$ cat src/rtl/poly_operand_driver_pkg.sv
// Shared definitions for the polynomial evaluator operand driver:
// FSM states, operand index constants and default timing values.
package poly_operand_driver_pkg;

  typedef enum logic [2:0] {
    ST_IDLE,
    ST_SETUP,
    ST_PRESS,
    ST_RELEASE,
    ST_SETTLE,
    ST_DONE
  } drv_state_t;

  localparam logic [1:0] IDX_A = 2'd0;
  localparam logic [1:0] IDX_B = 2'd1;
  localparam logic [1:0] IDX_C = 2'd2;
  localparam logic [1:0] IDX_X = 2'd3;

  localparam int unsigned DEF_HOLD_CYCLES   = 2;
  localparam int unsigned DEF_GAP_CYCLES    = 2;
  localparam int unsigned DEF_SETTLE_CYCLES = 8;

endpackage

$ cat src/rtl/poly_operand_driver_if.sv
// Evaluator-facing operand bus: the driver is master, the evaluator is slave.
interface poly_operand_driver_if;
  logic [7:0] data_out;
  logic       go;
  logic [7:0] result_in;

  modport master (output data_out, go, input result_in);
  modport slave  (input data_out, go, output result_in);
endinterface

$ cat src/rtl/poly_operand_driver_timer.sv
// Loadable 8-bit down-counter timing the PRESS, RELEASE and SETTLE phases.
module poly_driver_timer (
  input  logic       clk,
  input  logic       resetn,
  input  logic       load,
  input  logic [7:0] load_val,
  output logic       expired
);

  logic [7:0] count;

  always_ff @(posedge clk) begin
    if (!resetn) begin
      count <= '0;
    end else if (load) begin
      count <= load_val;
    end else if (count != '0) begin
      count <= count - 8'd1;
    end
  end

  assign expired = (count == '0);

endmodule

$ cat src/rtl/poly_operand_driver.sv
// Automatic operand-load initiator for the Ax^2+Bx+C evaluator: presents
// A, B, C, X with a press/release go handshake, then captures the result.
module poly_operand_driver
  import poly_operand_driver_pkg::*;
#(
  parameter int unsigned HOLD_CYCLES   = DEF_HOLD_CYCLES,
  parameter int unsigned GAP_CYCLES    = DEF_GAP_CYCLES,
  parameter int unsigned SETTLE_CYCLES = DEF_SETTLE_CYCLES
) (
  input  logic                   clk,
  input  logic                   resetn,
  input  logic                   start,
  input  logic [7:0]             coef_a,
  input  logic [7:0]             coef_b,
  input  logic [7:0]             coef_c,
  input  logic [7:0]             x_in,
  poly_operand_driver_if.master  eval_bus,
  output logic                   busy,
  output logic                   done,
  output logic [7:0]             result
);

  // The timer is loaded with N-1 on entry so each timed state lasts N cycles.
  localparam logic [7:0] HOLD_LOAD   = 8'(HOLD_CYCLES - 1);
  localparam logic [7:0] GAP_LOAD    = 8'(GAP_CYCLES - 1);
  localparam logic [7:0] SETTLE_LOAD = 8'(SETTLE_CYCLES - 1);

  drv_state_t state, state_nx;
  logic [1:0] idx;
  logic [7:0] ops [4];

  logic       tmr_load;
  logic [7:0] tmr_val;
  logic       tmr_expired;
  logic       accept;
  logic       idx_inc;
  logic       capture;
  logic       drive;
  logic       go_int;

  poly_driver_timer u_timer (
    .clk      (clk),
    .resetn   (resetn),
    .load     (tmr_load),
    .load_val (tmr_val),
    .expired  (tmr_expired)
  );

  always_ff @(posedge clk) begin
    if (!resetn) begin
      state  <= ST_IDLE;
      idx    <= IDX_A;
      result <= '0;
      for (int unsigned i = 0; i < 4; i++) begin
        ops[i] <= '0;
      end
    end else begin
      state <= state_nx;
      if (accept) begin
        ops[IDX_A] <= coef_a;
        ops[IDX_B] <= coef_b;
        ops[IDX_C] <= coef_c;
        ops[IDX_X] <= x_in;
        idx        <= IDX_A;
      end else if (idx_inc) begin
        idx <= idx + 2'd1;
      end
      if (capture) begin
        result <= eval_bus.result_in;
      end
    end
  end

  always_comb begin
    state_nx = state;
    tmr_load = 1'b0;
    tmr_val  = '0;
    accept   = 1'b0;
    idx_inc  = 1'b0;
    capture  = 1'b0;
    drive    = 1'b0;
    go_int   = 1'b0;
    busy     = 1'b0;
    done     = 1'b0;
    case (state)
      ST_IDLE: begin
        if (start) begin
          accept   = 1'b1;
          state_nx = ST_SETUP;
        end
      end
      ST_SETUP: begin
        busy     = 1'b1;
        drive    = 1'b1;
        tmr_load = 1'b1;
        tmr_val  = HOLD_LOAD;
        state_nx = ST_PRESS;
      end
      ST_PRESS: begin
        busy   = 1'b1;
        drive  = 1'b1;
        go_int = 1'b1;
        if (tmr_expired) begin
          tmr_load = 1'b1;
          tmr_val  = GAP_LOAD;
          state_nx = ST_RELEASE;
        end
      end
      ST_RELEASE: begin
        busy  = 1'b1;
        drive = 1'b1;
        if (tmr_expired) begin
          if (idx != IDX_X) begin
            idx_inc  = 1'b1;
            state_nx = ST_SETUP;
          end else begin
            tmr_load = 1'b1;
            tmr_val  = SETTLE_LOAD;
            state_nx = ST_SETTLE;
          end
        end
      end
      ST_SETTLE: begin
        busy  = 1'b1;
        drive = 1'b1;
        if (tmr_expired) begin
          capture  = 1'b1;
          state_nx = ST_DONE;
        end
      end
      ST_DONE: begin
        done     = 1'b1;
        state_nx = ST_IDLE;
      end
      default: state_nx = ST_IDLE;
    endcase
  end

  assign eval_bus.data_out = drive ? ops[idx] : '0;
  assign eval_bus.go       = go_int;

endmodule
$ cat src/flat_wrapper.sv
// flat-port wrapper written by rule: the top's interface ports become plain ports
module poly_operand_driver_flat import poly_operand_driver_pkg::*;
#(
  parameter int unsigned HOLD_CYCLES   = DEF_HOLD_CYCLES,
  parameter int unsigned GAP_CYCLES    = DEF_GAP_CYCLES,
  parameter int unsigned SETTLE_CYCLES = DEF_SETTLE_CYCLES
)
  (clk, resetn, start, coef_a, coef_b, coef_c, x_in, busy, done, result, eval_bus_data_out, eval_bus_go, eval_bus_result_in);
  poly_operand_driver_if eval_bus_i ();
  input  logic clk;
  input  logic resetn;
  input  logic start;
  input  logic [7:0] coef_a;
  input  logic [7:0] coef_b;
  input  logic [7:0] coef_c;
  input  logic [7:0] x_in;
  output logic busy;
  output logic done;
  output logic [7:0] result;
  output wire logic [$bits(eval_bus_i.data_out)-1:0] eval_bus_data_out;
  output wire logic [$bits(eval_bus_i.go)-1:0] eval_bus_go;
  input wire logic [$bits(eval_bus_i.result_in)-1:0] eval_bus_result_in;
  assign eval_bus_data_out = eval_bus_i.data_out;
  assign eval_bus_go = eval_bus_i.go;
  assign eval_bus_i.result_in = eval_bus_result_in;
  poly_operand_driver #(.HOLD_CYCLES(HOLD_CYCLES), .GAP_CYCLES(GAP_CYCLES), .SETTLE_CYCLES(SETTLE_CYCLES)) u_core (.clk(clk), .resetn(resetn), .start(start), .coef_a(coef_a), .coef_b(coef_b), .coef_c(coef_c), .x_in(x_in), .eval_bus(eval_bus_i), .busy(busy), .done(done), .result(result));
endmodule
$ cat config.mk
export PLATFORM = ihp-sg13g2
export DESIGN_NAME = poly_operand_driver_flat
export DESIGN_NICKNAME = d
export VERILOG_FILES = /design/src/rtl/poly_operand_driver_pkg.sv /design/src/rtl/poly_operand_driver_if.sv /design/src/rtl/poly_operand_driver_timer.sv /design/src/rtl/poly_operand_driver.sv /design/src/flat_wrapper.sv
export SDC_FILE = /design/constraint.sdc
export NUM_CORES = 1
export LEC_CHECK = 0
export ABC_AREA = 1
export BUFFER_PORTS_ARGS = -buffer_cell sg13g2_buf_2
export CAP_MARGIN = 20
export CELL_PAD_IN_SITES_DETAIL_PLACEMENT = 0
export CELL_PAD_IN_SITES_GLOBAL_PLACEMENT = 1
export CORE_MARGIN = 25
export CORE_UTILIZATION = 45
export CTS_BUF_LIST = sg13g2_buf_4 sg13g2_buf_8
export CTS_CLUSTER_DIAMETER = 80
export DETAILED_ROUTE_END_ITERATION = 10
export PLACE_DENSITY = 0.92
export SLEW_MARGIN = 20
export SYNTH_ARGS = -nofsm -noshare
export SYNTH_HDL_FRONTEND = slang
export SYNTH_SLANG_ARGS = --single-unit
$ cat constraint.sdc
create_clock -name clk -period 3.1 [get_ports clk]
set_input_delay 0.62 -clock clk [delete_from_list [all_inputs] [get_ports clk]]
set_output_delay 0.62 -clock clk [all_outputs]
set_load 0.02 [all_outputs]
==> results of run 1 <==
## logic make-up after synthesis
group / Yosys count / share of synthesized area [%]
xor+xnor: 4 / 1.190
other cells: 1 / 0.1487
flops: 55 / 55.21
buf+inv: 63 / 7.733
simple gates: 140 / 22.23
compound gates: 71 / 13.49
## synthesized netlist by cell type
library cell / n
inv_1: 50
xnor2_1: 4
buf_4: 1
buf_1: 11
a21oi_1: 18
o21ai_1: 45
dfrbpq_1: 55
nor2_1: 41
nand2_2: 1
nand2b_1: 3
a22oi_1: 8
nand4_1: 1
nand3b_1: 1
nor2_2: 3
nand2_1: 68
nand3_1: 9
inv_4: 1
tiehi: 1
nor3_1: 12
nor2b_1: 1
## flip-flops by register name (all words and copies together), names as in the netlist, named ones only
name,cells
u_core.ops,32
u_core.result,8
u_core.u_timer.count,8
u_core.state,3
u_core.idx,2
## cell type report
class                           instances  area (µm²)  share of cell area (%)
Sequential cell                        55        2694                   44.97
Clock inverter                          1       5.443                 0.09085
Tie cell                               55       399.2                   6.663
Clock buffer                            9       130.6                   2.180
Inverter                               51       283.0                   4.724
Timing Repair Buffer                   78       676.8                   11.30
Multi-Input combinational cell        215        1802                   30.07
## worst max path at each step
stage	from	cells after the start	end	slack (ns)
final	u_core.state[0]	6	eval_bus_data_out[0]	1.18
after global routing	u_core.state[0]	6	eval_bus_data_out[6]	0.96
after CTS	u_core.state[0]	6	eval_bus_data_out[6]	1.15
after detailed placement	resetn	8	u_core.ops[1][5]	1.30
after global placement	resetn	8	u_core.ops[1][6]	1.37
after floorplan	u_core.state[0]	5	eval_bus_data_out[0]	1.68
## worst max-delay path, stage by stage (launching register included)
cell	delay [ns]
dfrbpq_1	0.26
inv_1	0.07
nor3_1	0.22
nor2_1	0.11
buf_1	0.18
nor2_1	0.11
buf_2	0.12
## per-stage QoR
step / std cells / power [W]
3_3_place_gp: 454 / 0.001653
5_1_grt: 464 / 0.002024
4_1_cts: 464 / 0.001921
2_1_floorplan: 388 / 0.001527
6_report: 464 / 0.001907
3_5_place_dp: 454 / 0.001668
## report_power, final
group	switching [W]	internal, W	total, W
clock	0.000147	0.000108	0.000255
combinational	0.000311	0.000176	0.000487
sequential	0.0000408	0.00112	0.00116
total	0.000499	0.00141	0.00191
## routing by layer
metal	track usage (%)	wire [µm]	vias up
Metal4	0	199	0
Metal1	-	-	1307
Metal5	0	0	-
Metal2	15.08	5463	974
Metal3	8.596	4020	33
==> out/qor.yml, run 1 <==
insertion_delay_ns: 0.23
antenna_cells: 0
max_cap_viol_count: 0
power.density_nw_per_um2: 318.2
fin_util_pct: 56.62
ant_nets: 0
slew-limit-headroom_pct: 86.26
fp.dieW_um: 154.1
antenna_found_initial: 0
io_buffer_count: 61
dr.pass1.iters: 4
die_h_um: 154.1
die-area_um2: 23760
period_share_pct: 61.94
clockBufferDepth: 2
cts_tree: "built"
numCtsBuffers: 9
grt_pass1_vias: 2430
synth_warnings: 1
final_cell_mix: "nand2_1, buf_2, dfrbpq_1, tiehi, inv_1"
hold_path.class: "reg2reg"
startpoint_type: "flip-flop"
wl_per_cell_um: 20.87
fmax_mhz: 520.8
final_common_cell: "nand2_1"
placed_area_um2: 5855
clkSlewWorstSetupHoldPaths_ns: 0.05
post-dp-hpwl_mm: 7.999
totalWireLength_mm: 9.683
drc: 0
routed_via_density: 4.987
grt_max_degree: 9
worstReg2RegStart: "u_core.state[0]"
ys_ff_latch: 55
critPathRequiredTime_ns: 2.48
hold_viol_final: 0
cts_resized: 0
holdPathStages: 2
globalRoute.totalOverflow: 0
synth_cell_types: 20
postCtsSetupBuffers: 0
core_area_um2: 10580
drt_iter0_drc: 110
drv_fanout: 0
well_tap_count: 0
tightest_slew_ns: 0.3445
rsz0062_at_grt: "false"
syn_to_final_growth_pct: 22.75
final_design_area_no_fill_um2: 5991
fin_ws_ns: 1.180
outcome: "completed"
rows: 27
crit_fanout: 8
crit_arrival_ns: 1.30
ys_seq_area_share_pct: 55.21
setup_viol: 0
syn_area_um2: 4881
slew_violations: 0
cts_sinks: 55
io_pins: 62
start_util_pct: 46.12
worstSetupEndpointType: "primary output"
p_leak_nw: 305.4
whs_ns: 0.2871
place_congestion: 0.5210
dp_slack_ns: 1.296
gr-usage-all-layers_pct: 5.731
peakVddDrop_uv: 2345
fin_setup_tns_ns: 0
r2r_slack_ns: 1.58
synth_top_area_share_pct: 55.21
cts_hold_buf: 0
hold_path_end: "u_core.u_timer.count[7]"
syn_area_per_cell_um2: 14.61
critical_path_class: "reg2out"
min_period_ns: 1.920
reg2reg_depth: 8
rr_endpoint: "u_core.ops[1][5]"
syn_inst: 334
nNetsFinal: 508
ctsRootBufferMaster: "buf_4"
drive_gt1_share_pct: 16.16
min_from: "u_core.u_timer.count[7]"
htreeDepth: 3
vias: 2314
fillers: 625
synth_area_leaders: "dfrbpq_1, nand2_1, o21ai_1, nor2_1, inv_1"
yosysTopAreaCell: "dfrbpq_1"
clock_skew_ns: 0.004843
grt_pass1_wl_mm: 15.17
Note: power is estimated with default switching activity, not from simulation.
==> run 2: changes to the inputs <==
CORE_UTILIZATION = 43   (was 45)
PLACE_DENSITY = 0.89   (was 0.92)
clock period = 1.9 ns   (was 3.1 ns; I/O delays follow)
==> run 2 against run 1 <==
Sequential power increased by 64%. Global-route usage decreased by 0.40 points. Die area increased by 3.1%. Hold slack improved by 0.0079 ns. Non-clock buffer count increased by 2. Clock power increased by 65%. First-iteration DRC count increased by 9.1%. Clock skew decreased by 0.0018 ns. Critical path depth unchanged. Power increased by 63%. Critical endpoint unchanged. Largest power group unchanged. Highest routed layer unchanged.
==> out/qor.yml, run 2 (synthesis gave the netlist of run 1 again) <==
drive_gt1_share_pct: 16.31  # +0.15 points
place_congestion: 0.5134  # -1.5%
fin_ws_ns: 0.2162  # -0.9636 ns
vias: 2306  # -0.35%
fin_setup_tns_ns: 0  # unchanged
post-dp-hpwl_mm: 7.644  # -4.4%
clock_skew_ns: 0.002994  # -0.001849 ns
core_area_um2: 10830  # +2.3%
worstSetupEndpointType: "primary output"
tightest_slew_ns: 0.2639  # -0.08063 ns
peakVddDrop_uv: 6619  # +180%
crit_path_top_delay_cell: "dfrbpq_1"
final_cell_count_no_fill: 466  # +0.43%
power.density_nw_per_um2: 518.5  # +63%
hold_path.class: "reg2reg"
gr-usage-metal3_pct: 8.490  # -0.11 points
crit_family: "simple AND/OR/NAND/NOR gates"
p_leak_nw: 315.6  # +3.3%
hold_viol_final: 0  # unchanged
critPathRequiredTime_ns: 1.52  # -0.96 ns
drv_fanout: 0  # unchanged
antenna_found_initial: 0  # unchanged
drc: 0  # unchanged
multi_input_area_um2: 1802  # unchanged
crit_fanout: 8  # unchanged
cts_tree: "built"
ant_nets: 0  # unchanged
wl_per_cell_um: 20.00  # -4.2%
setup_viol: 0  # unchanged
rows: 27  # unchanged
final_common_cell: "nand2_1"
grt_use_metal2_pct: 13.40  # -1.7 points
crit_arrival_ns: 1.30  # about the same
nNetsFinal: 510  # +0.39%
cts_hold_buf: 0  # unchanged
regMostFlops: "u_core.ops"
max_cap_viol_count: 0  # unchanged
clockBufferDepth: 2  # unchanged
syn_to_final_growth_pct: 23.09
outcome: "completed"
gr-usage-all-layers_pct: 5.335  # -0.40 points
r2r_slack_ns: 0.60  # -0.98 ns
swShare_pct: 26.05  # -0.12 points
io_buffer_count: 61  # unchanged
p_seq_share_pct: 60.9  # -0.2 points
antenna_cells: 0  # unchanged
fmax_mhz: 593.9
ctsRootBufferMaster: "buf_4"
slew_violations: 0  # unchanged
critical_path_class: "reg2out"
p_int_w: 0.002303  # +64%
dp_slack_ns: 0.4598  # -0.8366 ns
clkSlewWorstSetupHoldPaths_ns: 0.05  # about the same
metal4_usage_pct: 0  # unchanged
drt_iter0_drc: 120  # +9.1%
numCtsBuffers: 9  # unchanged
die_h_um: 156.5  # +1.6%
start_util_pct: 45.08  # -1.0 points
grt_pass1_wl_mm: 14.57  # -4.0%
power_w: 0.003115  # +63%
die-area_um2: 24500  # +3.1%
grt_pass1_vias: 2414  # -0.66%
period_share_pct: 88.62
totalWireLength_mm: 9.319  # -3.8%
path_buf_inv: 3  # unchanged
dr.pass1.iters: 4  # unchanged
cts_sinks: 55  # unchanged
dp_cells: 456  # +0.44%
globalRoute.totalOverflow: 0  # unchanged
power.switching_w: 0.0008113  # +63%
routed_via_density: 4.948  # -0.77%
grt_max_degree: 9  # unchanged
whs_ns: 0.2950  # +0.007941 ns
htreeDepth: 3  # unchanged
insertion_delay_ns: 0.23  # about the same
grt-busiest-layer: "Metal2"
cts_resized: 0  # unchanged
cpPeakStageDelay_ns: 0.26  # about the same
io_pins: 62  # unchanged
final_cell_mix: "nand2_1, buf_2, dfrbpq_1, tiehi, inv_1"
rsz0062_at_grt: "false"
fillers: 659  # +5.4%
top_regs: "u_core.ops (32), u_core.result (8), u_core.u_timer.count (8)"
min_period_ns: 1.684
slew-limit-headroom_pct: 89.48  # +3.2 points
cp_common_cell: "nor2_1"
startpoint_type: "flip-flop"
fp.dieW_um: 156.5  # +1.6%
postCtsSetupBuffers: 0  # unchanged
well_tap_count: 0  # unchanged
clkPwrFrac_pct: 13.5  # about the same
worstPathCellList: "inv_1 > nor3_1 > nor2_1 > buf_1 > nor2_1 > buf_2"
combPwrFrac_pct: 25.6  # about the same
largest_reg_flops: 32  # unchanged
seq_area_um2: 2694  # unchanged
## run 2: cell types whose count changed in the layout (fill, tap and decap cells not counted), sizes merged
cell | before | now
buf | 87 | 89
## run 2: power by group through the flow
| stage | clock network, W | logic, W | registers, W |
|---|---|---|---|
| after floorplan | 0 | 0.000589 | 0.00190 |
| after global placement | 0 | 0.000795 | 0.00192 |
| after detailed placement | 0 | 0.000801 | 0.00192 |
| after CTS | 0.000441 | 0.000806 | 0.00190 |
| after global routing | 0.000487 | 0.000914 | 0.00191 |
| final | 0.000420 | 0.000797 | 0.00190 |
## run 2: layout make-up
cell class	instances	share of cell area (%)
timing repair buffer	80	11.54
clock inverter	1	0.09061
multi-input combinational	215	29.99
clock buffer	9	2.175
sequential	55	44.85
inverter	51	4.712
tie	55	6.645
## run 2: metal layers
metal | vias up | routed length [µm]
Metal5 | - | 0
Metal4 | 0 | 49
Metal2 | 982 | 5151
Metal1 | 1310 | -
Metal3 | 14 | 4118
## run 2: tightest hold or removal path, stage by stage (launching register included)
cell	delay, ns
dfrbpq_1	0.19
o21ai_1	0.04
nor2_1	0.04
## run 2: per-stage QoR
| step | util, % | cell area [µm²] |
|---|---|---|
| 2_1_floorplan | - | 5273 |
| 3_3_place_gp | 54.23 | 5871 |
| 3_5_place_dp | 54.23 | 5871 |
| 4_1_cts | 55.49 | 6007 |
| 5_1_grt | 55.49 | 6007 |
| 6_report | 55.49 | 6007 |
## run 2: final timing paths
| path | start | to | cells past startpoint |
|---|---|---|---|
| worst max-delay path | u_core.state[0] | eval_bus_data_out[0] | 6 |
| worst min-delay path | u_core.u_timer.count[7] | u_core.u_timer.count[7] | 2 |
| worst max register to register | u_core.u_timer.count[0] | flip-flop | 9 |
| worst min register to register | u_core.u_timer.count[7] | u_core.u_timer.count[7] | 2 |
==> run 3: changes to the inputs <==
CORE_UTILIZATION = 45   (was 43)
PLACE_DENSITY = 0.92   (was 0.89)
clock period = 2 ns   (was 1.9 ns; I/O delays follow)
==> run 3 against run 2 <==
Sequential share of layout area is essentially flat. First-iteration DRC count grew 4.2%. Power shrank 5.0%. Sequential cell count is the same. Final cell count shrank 0.21%. Global-route usage grew 0.30 points. Sequential power shrank 5%. Critical path depth is the same. Cell area is essentially flat. Wire length grew 1.8%. Hold slack lost 0.0069 ns. Critical endpoint is now eval_bus_data_out[1]. Largest power group unchanged. Highest routed layer unchanged.
==> out/qor.yml, run 3 (synthesis gave the netlist of run 1 again) <==
outcome: "completed"
final_cell_mix: "nand2_1, buf_2, dfrbpq_1, tiehi, inv_1"
antenna_cells: 0  # unchanged
slew_violations: 0  # unchanged
rsz0062_at_grt: "false"
cpPeakStageDelay_ns: 0.27  # about the same
clock_skew_ns: 0.004163  # +0.001169 ns
antenna_found_initial: 0  # unchanged
power.density_nw_per_um2: 493.1  # -4.9%
tightest_slew_ns: 0.2901  # +0.02619 ns
min_period_ns: 1.797
power.switching_w: 0.0007710  # -5.0%
peakVddDrop_uv: 7284  # +10%
worstSetupEndpointType: "primary output"
placed_area_um2: 5866  # about the same
rows: 27  # unchanged
wl_per_cell_um: 20.40  # +2.0%
rr_endpoint: "u_core.ops[2][4]"
vias: 2324  # +0.78%
critical_path_class: "reg2out"
ant_nets: 0  # unchanged
cts_hold_buf: 0  # unchanged
drt_iter0_drc: 125  # +4.2%
p_int_w: 0.002188  # -5.0%
dr.pass1.iters: 4  # unchanged
worstPathCellList: "inv_1 > nor3_1 > nor2_1 > buf_1 > nor2_1 > buf_2"
final_design_area_no_fill_um2: 6002  # about the same
combPwrFrac_pct: 25.8  # +0.2 points
crit_path_top_delay_cell: "dfrbpq_1"
well_tap_count: 0  # unchanged
io_buffer_count: 61  # unchanged
final_common_cell: "nand2_1"
io_pins: 62  # unchanged
insertion_delay_ns: 0.23  # about the same
fp.dieW_um: 154.1  # -1.5%
max_cap_viol_count: 0  # unchanged
crit_fanout: 8  # unchanged
regMostFlops: "u_core.ops"
globalRoute.totalOverflow: 0  # unchanged
fin_util_pct: 56.72  # +1.2 points
fillers: 627  # -4.9%
cts_tree: "built"
startpoint: "u_core.state[0]"
die-area_um2: 23760  # -3.0%
grt_pass1_vias: 2391  # -0.95%
routed_via_density: 4.998  # +1.0%
setup_viol: 0  # unchanged
postCtsSetupBuffers: 0  # unchanged
place_congestion: 0.5176  # +0.82%
die_h_um: 154.1  # -1.5%
drv_fanout: 0  # unchanged
drive_gt1_share_pct: 16.56  # +0.25 points
crit_path_end: "eval_bus_data_out[1]"
cp.depth: 6  # unchanged
htreeDepth: 3  # unchanged
critPathRequiredTime_ns: 1.60  # +0.08 ns
swShare_pct: 26.05  # about the same
p_leak_nw: 302.9  # -4.0%
nNetsFinal: 509  # -0.20%
p_seq_share_pct: 61.0  # about the same
drc: 0  # unchanged
gr-usage-all-layers_pct: 5.639  # +0.30 points
grt_pass1_wl_mm: 15.09  # +3.6%
largest_reg_flops: 32  # unchanged
numCtsBuffers: 9  # unchanged
totalWireLength_mm: 9.488  # +1.8%
reg2reg_depth: 7  # -2
fin_ws_ns: 0.2029  # -0.01329 ns
core_area_um2: 10580  # -2.3%
r2r_slack_ns: 0.61  # about the same
hold_path.class: "reg2reg"
crit_family: "simple AND/OR/NAND/NOR gates"
clockBufferDepth: 2  # unchanged
cp_common_cell: "nor2_1"
worstReg2RegStart: "u_core.state[0]"
fmax_mhz: 556.5
cts_sinks: 55  # unchanged
clkSlewWorstSetupHoldPaths_ns: 0.05  # about the same
top_regs: "u_core.ops (32), u_core.result (8), u_core.u_timer.count (8)"
seq_area_um2: 2694  # unchanged
start_util_pct: 46.12  # +1.0 points
grt_max_degree: 9  # unchanged
crit_arrival_ns: 1.40  # +0.10 ns
period_share_pct: 89.85
fin_setup_tns_ns: 0  # unchanged
cts_resized: 0  # unchanged
startpoint_type: "flip-flop"
ctsRootBufferMaster: "buf_4"
dp_slack_ns: 0.4573  # -0.002489 ns
path_buf_inv: 3  # unchanged
post-dp-hpwl_mm: 7.712  # +0.89%
slew-limit-headroom_pct: 88.43  # -1.0 points
hold_viol_final: 0  # unchanged
multi_input_area_um2: 1802  # unchanged
clkPwrFrac_pct: 13.3  # -0.2 points
syn_to_final_growth_pct: 22.97  # about the same
## run 3: worst min-delay path by stage
stage	startpoint	to	slack, ns	depth (start not counted)
2_1_floorplan	u_core.u_timer.count[7]	u_core.u_timer.count[7]	0.26	2
3_3_place_gp	u_core.u_timer.count[7]	u_core.u_timer.count[7]	0.27	2
3_5_place_dp	u_core.u_timer.count[7]	u_core.u_timer.count[7]	0.28	2
4_1_cts	u_core.u_timer.count[7]	u_core.u_timer.count[7]	0.29	2
5_1_grt	coef_b[3]	u_core.ops[1][3]	0.30	3
6_report	u_core.u_timer.count[7]	u_core.u_timer.count[7]	0.29	2
## run 3: power by group through the flow
stage,Combinational (W),Clock [W],Sequential [W]
after floorplan,0.000559,0,0.00181
after global placement,0.000752,0,0.00182
after detailed placement,0.000763,0,0.00183
after CTS,0.000769,0.000414,0.00180
after global routing,0.000873,0.000457,0.00181
final,0.000763,0.000393,0.00180
## run 3: cell type report
| type | instances | area share [%] |
|---|---|---|
| Sequential cell | 55 | 44.89 |
| Multi-Input combinational cell | 215 | 30.02 |
| Tie cell | 55 | 6.651 |
| Inverter | 51 | 4.716 |
| Clock buffer | 9 | 2.177 |
| Clock inverter | 1 | 0.09069 |
| Timing Repair Buffer | 79 | 11.46 |
## run 3: worst register-to-register path, stage by stage (launching register included)
cell,delay [ns]
dfrbpq_1,0.25
nor3_1,0.16
nand2_1,0.10
nor2_1,0.25
buf_2,0.19
buf_1,0.17
nand2_1,0.08
o21ai_1,0.05
## run 3: routing by layer
layer / routed length (µm) / track usage, % / up-vias
Metal1: - / - / 1311
Metal3: 3982 / 8.169 / 27
Metal2: 5404 / 15.22 / 986
Metal5: 0 / 0 / -
Metal4: 101 / 0 / 0
## run 3: stage by stage
stage | hold slack [ns] | total power [W] | cells
floorplan | 0.2611 | 0.002367 | 388
global route | 0.3003 | 0.003145 | 465
global placement | 0.2739 | 0.002574 | 455
detailed placement | 0.2752 | 0.002589 | 455
finish | 0.2881 | 0.002959 | 465
CTS | 0.2911 | 0.002987 | 465
